`config.mk`:
```
export PLATFORM = ihp-sg13g2
export DESIGN_NAME = button_debouncer
export DESIGN_NICKNAME = d
export VERILOG_FILES = /design/src/rtl/button_debouncer_pkg.sv /design/src/rtl/button_debouncer_sync_2ff.sv /design/src/rtl/button_debouncer.sv
export SDC_FILE = /design/constraint.sdc
export NUM_CORES = 1
export LEC_CHECK = 0
export BUFFER_PORTS_ARGS = -buffer_cell sg13g2_buf_2
export CAP_MARGIN = 20
export CORE_MARGIN = 17
export CORE_UTILIZATION = 30
export CTS_BUF_LIST = sg13g2_buf_8
export CTS_CLUSTER_SIZE = 4
export DETAILED_ROUTE_END_ITERATION = 12
export SYNTH_ARGS = -nofsm -noshare
export SYNTH_HDL_FRONTEND = slang
export SYNTH_HIERARCHICAL = 1
export SYNTH_SLANG_ARGS = --single-unit
```
`constraint.sdc`:
```
create_clock -name i_clk -period 1.2 [get_ports i_clk]
set_input_delay 0.12 -clock i_clk [delete_from_list [all_inputs] [get_ports i_clk]]
set_output_delay 0.12 -clock i_clk [all_outputs]
set_load 0.05 [all_outputs]
```
`src/rtl/button_debouncer_pkg.sv`:
```
// Shared types and constants for the push-button debouncer.
// Holds the FSM state enum, debounce defaults and a counter-width helper.
package button_debouncer_pkg;

   typedef enum logic [1:0] {
      STABLE_LOW  = 2'b00,
      WAIT_HIGH   = 2'b01,
      STABLE_HIGH = 2'b10,
      WAIT_LOW    = 2'b11
   } db_state_t;

   localparam int DEBOUNCE_DEFAULT = 1_000_000;
   localparam int DEBOUNCE_SIM     = 4;

   // Counter must hold 0..n-1 and never be zero bits wide.
   function automatic int cnt_width(input int n);
      return (n > 1) ? $clog2(n) : 1;
   endfunction

endpackage

```
`src/rtl/button_debouncer_sync_2ff.sv`:
```
// Two-flop synchroniser for an asynchronous single-bit input.
// Ports: i_clk, i_rst_n (async low), i_d (async in), o_q (synchronised).
module sync_2ff #(
   parameter logic RST_VAL = 1'b0
) (
   input  logic i_clk,
   input  logic i_rst_n,
   input  logic i_d,
   output logic o_q
);

   logic meta;

   always_ff @(posedge i_clk or negedge i_rst_n) begin
      if (!i_rst_n) begin
         meta <= RST_VAL;
         o_q  <= RST_VAL;
      end else begin
         meta <= i_d;
         o_q  <= meta;
      end
   end

endmodule

```
`src/rtl/button_debouncer.sv`:
```
// Debounces a raw push-button pin into a clean active-high level.
// Ports: i_clk, i_rst_n, i_button (raw pin), o_level, o_bouncing.
module button_debouncer
   import button_debouncer_pkg::*;
#(
   parameter int DEBOUNCE_CYCLES   = DEBOUNCE_DEFAULT,
   parameter bit BUTTON_ACTIVE_LOW = 1'b1
) (
   input  logic i_clk,
   input  logic i_rst_n,
   input  logic i_button,
   output logic o_level,
   output logic o_bouncing
);

   localparam int CW = cnt_width(DEBOUNCE_CYCLES);
   localparam logic [CW-1:0] CNT_LAST = CW'(DEBOUNCE_CYCLES - 1);

   logic      pin_q;
   logic      s;
   db_state_t state, state_d;
   logic [CW-1:0] cnt, cnt_d;
   logic      level, level_d;

   // Reset to the released pin value so no phantom press is seen.
   sync_2ff #(
      .RST_VAL (BUTTON_ACTIVE_LOW)
   ) u_sync (
      .i_clk   (i_clk),
      .i_rst_n (i_rst_n),
      .i_d     (i_button),
      .o_q     (pin_q)
   );

   // s = 1 means pressed regardless of pin polarity.
   assign s = pin_q ^ BUTTON_ACTIVE_LOW;

   always_ff @(posedge i_clk or negedge i_rst_n) begin
      if (!i_rst_n) begin
         state <= STABLE_LOW;
         cnt   <= '0;
         level <= 1'b0;
      end else begin
         state <= state_d;
         cnt   <= cnt_d;
         level <= level_d;
      end
   end

   always_comb begin
      state_d = state;
      cnt_d   = cnt;
      level_d = level;
      case (state)
         STABLE_LOW: begin
            level_d = 1'b0;
            if (s) begin
               state_d = WAIT_HIGH;
               cnt_d   = '0;
            end
         end
         WAIT_HIGH: begin
            level_d = 1'b0;
            if (!s) begin
               state_d = STABLE_LOW;
               cnt_d   = '0;
            end else if (cnt == CNT_LAST) begin
               state_d = STABLE_HIGH;
               level_d = 1'b1;
               cnt_d   = '0;
            end else begin
               cnt_d = cnt + 1'b1;
            end
         end
         STABLE_HIGH: begin
            level_d = 1'b1;
            if (!s) begin
               state_d = WAIT_LOW;
               cnt_d   = '0;
            end
         end
         WAIT_LOW: begin
            level_d = 1'b1;
            if (s) begin
               state_d = STABLE_HIGH;
               cnt_d   = '0;
            end else if (cnt == CNT_LAST) begin
               state_d = STABLE_LOW;
               level_d = 1'b0;
               cnt_d   = '0;
            end else begin
               cnt_d = cnt + 1'b1;
            end
         end
         default: begin
            state_d = STABLE_LOW;
            cnt_d   = '0;
            level_d = 1'b0;
         end
      endcase
   end

   assign o_level    = level;
   assign o_bouncing = (state == WAIT_HIGH) || (state == WAIT_LOW);

endmodule

```
==> results.json, run 1 <==
{
  "final_common_cell": "dfrbpq_1",
  "avgViaCountPerCell": 6.225,
  "place_inst": 178,
  "start_util": 0.3120,
  "p_int_mw": 1.470,
  "ios": 5,
  "numCtsBuffers": 5,
  "io_buffers": 4,
  "yosys_warnings": 4,
  "die_y_um": 124.1,
  "worst_hold_path.num_cells": 2,
  "finalNonFillerCells": 187,
  "reg2reg_slack_ns": 0.09,
  "synth_cell_types": 28,
  "die_area_um2": 15400,
  "crit_slowest_cell": "dfrbpq_1",
  "fin_crit_ns": 1.112,
  "min_from": "i_button",
  "min_period_over_period": 0.9270,
  "yosysTopAreaCell": "dfrbpq_1",
  "power.leakage_nw": 320.8,
  "core-area_um2": 7804,
  "setup_tns_ns": 0,
  "hold_violations": 0,
  "dp_hpwl_mm": 2.978,
  "most-common-layout-cells": "dfrbpq_1, buf_1, nand3_1, o21ai_1, inv_1",
  "path_delay_family": "simple AND/OR/NAND/NOR gates",
  "slowest_delay_ns": 0.22,
  "worstHoldPathType": "input pin to flop",
  "synthToLayoutAreaGrowth_pct": 14.01,
  "netlist_area_um2": 2435,
  "critPathArrivalTime_ns": 1.13,
  "num_rows": 23,
  "wire_per_inst_um": 21.68,
  "cp_data_required_time_ns": 1.22,
  "power_frac_seq": 0.657,
  "crit_chain": "nand4_1 -> buf_4 -> buf_1 -> nor2_2 -> and4_1 -> nand2b_1 -> o21ai_1",
  "cp-start-kind": "flop",
  "clk_pin_slew_ns": 0.03,
  "rsz0062_at_grt": "false",
  "grt_max_degree": 9,
  "cp_max_fo": 7,
  "wl_mm": 4.055,
  "grt_overflow": 0,
  "die_w_um": 124.1,
  "power_density_nw_per_um2": 624.4,
  "cts_sinks": 25,
  "netlist.area_leader.share": 0.5030,
  "first_pass_iters": 4,
  "max_freq_mhz": 899.0,
  "avgSynthCellArea_um2": 15.71,
  "ys_top_cells_by_area": "dfrbpq_1, nand3_1, o21ai_1",
  "r2r_end": "cnt[17]$_DFFE_PN0P_",
  "synth_nets": 158,
  "path_buf_inv": 2,
  "status": "finished clean",
  "maxSlewHeadroom": 0.9140,
  "clkPwrFrac": 0.306,
  "cts_tree": "built",
  "vias": 1164,
  "clock_skew_ns": 0.005104,
  "nWellTaps": 0,
  "vdd_drop_max_mv": 3.394,
  "grt_pass1_wl_mm": 6.753,
  "tightest_slew_ns": 0.2157,
  "r2r_start": "cnt[3]$_DFFE_PN0P_",
  "grt_pass1_vias": 1180,
  "clk_path_buf_depth": 2,
  "ant_nets": 0,
  "drive_gt1_frac": 0.1176,
  "n_antenna_cell": 0,
  "gp_congestion": 0.4475,
  "syn_inst": 155,
  "clk_latency_ns": 0.15,
  "swShare": 0.1516,
  "cts-root-buf": "buf_8",
  "p_comb_frac": 0.037,
  "ys_seq_area_frac": 0.5030,
  "grt_usage": 0.03866,
  "synth-seq-cells": 25,
  "reg2regPathDepth": 7,
  "drv_fanout": 0,
  "setup_viol": 0,
  "slew_violations": 0,
  "antenna_found_initial": 0,
  "drc": 0,
  "drv_cap": 0,
  "hold_buffers": 0,
  "crit_path_end_kind": "flop",
  "worst-setup-path-type": "flop to flop",
  "nets": 189,
  "min_to": "u_sync/meta$_DFF_PN1_",
  "net-switching-power_mw": 0.2628,
  "drt_iter0_drc": 68,
  "htreeDepth": 2
}
[routing by layer]
metal   track usage  up-vias  wire length, µm
Metal1            -      628                -
Metal2      0.09741      517             2211
Metal3      0.06170       19             1772
Metal4            0        0               70
Metal5            0        -                0
[logic make-up after synthesis]
| group | Yosys count | share of synthesized area |
|---|---|---|
| xor+xnor | 4 | 0.02385 |
| flops | 25 | 0.5030 |
| compound gates | 35 | 0.1370 |
| buf+inv | 21 | 0.05515 |
| simple gates | 68 | 0.2660 |
| mux | 2 | 0.01490 |
[synthesized netlist by cell type (all sizes together)]
master   n
nor3     4
and4     3
or3      1
nand3   17
a21o     1
nand2b   5
o21ai   17
xor2     1
and3     2
and2     1
nand4    6
a21oi   10
mux2     2
nor2    11
inv     14
or2      1
dfrbpq  25
nand3b   1
buf      7
nor2b    4
xnor2    3
a22oi    7
nor4     3
nand2    9
[worst max path at each step]
| stage | from | end | cells past startpoint | slack [ns] |
|---|---|---|---|---|
| floorplan | cnt[0]$_DFFE_PN0P_ | o_level$_DFF_PN0_ | 6 | 0.06 |
| global placement | cnt[9]$_DFFE_PN0P_ | cnt[17]$_DFFE_PN0P_ | 5 | 0.05 |
| detailed placement | cnt[9]$_DFFE_PN0P_ | cnt[17]$_DFFE_PN0P_ | 5 | 0.05 |
| CTS | cnt[9]$_DFFE_PN0P_ | cnt[17]$_DFFE_PN0P_ | 5 | 0.03 |
| global route | cnt[3]$_DFFE_PN0P_ | cnt[16]$_DFFE_PN0P_ | 6 | 0.002 |
| finish | cnt[3]$_DFFE_PN0P_ | cnt[17]$_DFFE_PN0P_ | 7 | 0.09 |
[layout make-up]
type                       instances  area, µm²
sequential                        25       1225
timing repair buffer              31      254.0
fill                             521       5028
multi-input combinational        109       1083
clock buffer                       5      117.9
clock inverter                     3      16.33
inverter                          14      79.83
[state kept, by name (all words and copies together), names as in the netlist]
name         flops
cnt             20
u_sync/meta      1
state            2
o_level          1
u_sync/o_q       1
[through the flow]
step                hold WS [ns]  total power, mW  cell area, µm²    util  worst slack (ns)
finish                   0.08076            1.733            2776  0.3557           0.08764
global route             0.07334            1.793            2776  0.3557          0.001691
CTS                      0.07546            1.753            2760  0.3536           0.03279
detailed placement        0.1842            1.215            2625  0.3364           0.04613
global placement          0.1849            1.213            2625  0.3364           0.05123
floorplan                 0.1678            1.182            2435       -           0.05868
[timing repair]
item | CTS | global route
setup buffers | 0 | 1
gates resized for setup | 0 | 2
setup endpoints to repair | 0 | 7
[power by group through the flow]
stage	clock network [mW]	logic (mW)	registers (mW)
CTS	0.549	0.0654	1.14
floorplan	0	0.0283	1.15
global route	0.582	0.0723	1.14
detailed placement	0	0.0652	1.15
global placement	0	0.0641	1.15
finish	0.530	0.0643	1.14
Note: power is estimated with default switching activity, not from simulation.
==> run 2: changes to the inputs <==
--- a/config.mk
+++ b/config.mk
@@ -7,7 +7,6 @@
 export LEC_CHECK = 0
 export BUFFER_PORTS_ARGS = -buffer_cell sg13g2_buf_2
 export CAP_MARGIN = 20
-export CORE_MARGIN = 17
 export CORE_UTILIZATION = 30
 export CTS_BUF_LIST = sg13g2_buf_8
 export CTS_CLUSTER_SIZE = 4
==> results.json, run 2 (same netlist as run 1, synthesis figures left out) <==
{
  "cp-start-kind": "flop",
  "htreeDepth": 2,
  "place_ws_ns": 0.03533,
  "fin_crit_ns": 1.117,
  "avgViaCountPerCell": 6.100,
  "critPathArrivalTime_ns": 1.14,
  "ant_nets": 0,
  "start_util": 0.3120,
  "clk_pin_slew_ns": 0.03,
  "slowest_delay_ns": 0.21,
  "hold_violations": 0,
  "maxSlewHeadroom": 0.9107,
  "grt_pass1_wl_mm": 6.926,
  "top_register": "cnt",
  "wire_per_inst_um": 21.74,
  "die_area_um2": 15650,
  "nets": 192,
  "die_w_um": 125.1,
  "antenna_found_initial": 0,
  "grt_pass1_vias": 1157,
  "num_rows": 23,
  "hold_buffers": 0,
  "drt_iter0_drc": 92,
  "clk_path_buf_depth": 2,
  "max_freq_mhz": 895.5,
  "worstHoldPathType": "input pin to flop",
  "dp_hpwl_mm": 3.046,
  "drv_fanout": 0,
  "vdd_drop_max_mv": 2.667,
  "final_common_cell": "dfrbpq_1",
  "power.leakage_nw": 320.2,
  "most-common-layout-cells": "dfrbpq_1, buf_1, nand3_1, o21ai_1, inv_1",
  "grt_max_degree": 9,
  "gp_congestion": 0.4472,
  "rsz0062_at_grt": "false",
  "largestRegisters": "cnt: 20 flops, state: 2 flops",
  "drc": 0,
  "cts_sinks": 25,
  "stdcell_area_um2": 2840,
  "grt_usage": 0.03934,
  "tightest_slew_ns": 0.2239,
  "status": "finished clean",
  "largest_reg_flops": 20,
  "cts-root-buf": "buf_8",
  "ff_latch_area_um2": 1225,
  "slew_violations": 0,
  "worst-setup-path-type": "flop to flop",
  "clk_latency_ns": 0.14,
  "crit_path_end_kind": "flop",
  "cp_data_required_time_ns": 1.22,
  "crit_chain": "and4_2 -> and3_1 -> nand3b_1 -> nor2_2 -> mux2_1",
  "core-area_um2": 7804,
  "drive_gt1_frac": 0.1368,
  "first_pass_iters": 4,
  "min_period_over_period": 0.9306,
  "io_buffers": 4,
  "fin_util": 0.3639,
  "ios": 5,
  "crit_slowest_cell": "dfrbpq_1",
  "setup_tns_ns": 0,
  "setup_viol": 0,
  "path_delay_family": "simple AND/OR/NAND/NOR gates",
  "power_density_nw_per_um2": 610.8,
  "drv_cap": 0,
  "path_buf_inv": 0,
  "grt_overflow": 0,
  "synthToLayoutAreaGrowth_pct": 16.62,
  "cp_max_fo": 4,
  "wl_mm": 4.130,
  "clock_skew_ns": 0.002763,
  "dpl_cell_area_um2": 2662,
  "numCtsBuffers": 5,
  "nWellTaps": 0,
  "vias": 1159,
  "place_inst": 179,
  "die_y_um": 125.1,
  "setup_ws_ns": 0.08328,
  "n_antenna_cell": 0,
  "cts_tree": "built",
  "finalNonFillerCells": 190,
  "multi_input_area_um2": 1085,
  "fillers": 509
}
==> run 2: cell types whose count changed in the layout (fill, tap and decap cells not counted), sizes merged <==
cell / change
buf: +3
==> run 2: path summary, 6_finish.rpt <==
path	depth (start not counted)	slack, ns	end	start
hold reg to reg	0	0.20	u_sync/o_q$_DFF_PN1_	u_sync/meta$_DFF_PN1_
hold / removal	2	0.08	u_sync/meta$_DFF_PN1_	i_button
setup / recovery	5	0.08	state[1]$_DFFE_PN0P_	cnt[3]$_DFFE_PN0P_
setup reg to reg	5	0.08	state[1]$_DFFE_PN0P_	cnt[3]$_DFFE_PN0P_
min in group asynchronous	1	0.21	cnt[16]$_DFFE_PN0P_	i_rst_n
max in group asynchronous	2	0.69	state[1]$_DFFE_PN0P_	i_rst_n
==> run 2: cell type report <==
type / count / share of cell area
inverters: 14 / 0.02811
flip-flops and latches: 25 / 0.4313
multi-input cells: 109 / 0.3821
clock buffers: 5 / 0.04153
clock inverters: 3 / 0.005751
repair buffers: 34 / 0.1112
==> run 2: repair_timing <==
| item | CTS | global route |
|---|---|---|
| setup endpoints to repair | 0 | 11 |
| endpoints found under the hold margin | 0 | 0 |
| gates resized for setup | 0 | 5 |
| setup buffers | 0 | 3 |
==> run 2: metal layers <==
metal / global-route usage / routed length (µm) / vias up
Metal5: 0 / 0 / -
Metal3: 0.05874 / 1756 / 14
Metal1: - / - / 635
Metal4: 0 / 68 / 0
Metal2: 0.1044 / 2305 / 510
==> run 2: through the flow <==
step / power (mW) / hold WS, ns
4_1_cts: 1.746 / 0.07878
5_1_grt: 1.787 / 0.07380
2_1_floorplan: 1.182 / 0.1678
3_5_place_dp: 1.219 / 0.1904
3_3_place_gp: 1.219 / 0.1839
6_report: 1.734 / 0.08386
==> run 2: report_power, final <==
group          internal, mW  switching (mW)
combinational        0.0241          0.0456
clock                 0.315           0.210
sequential             1.13         0.00401
total                  1.47           0.260
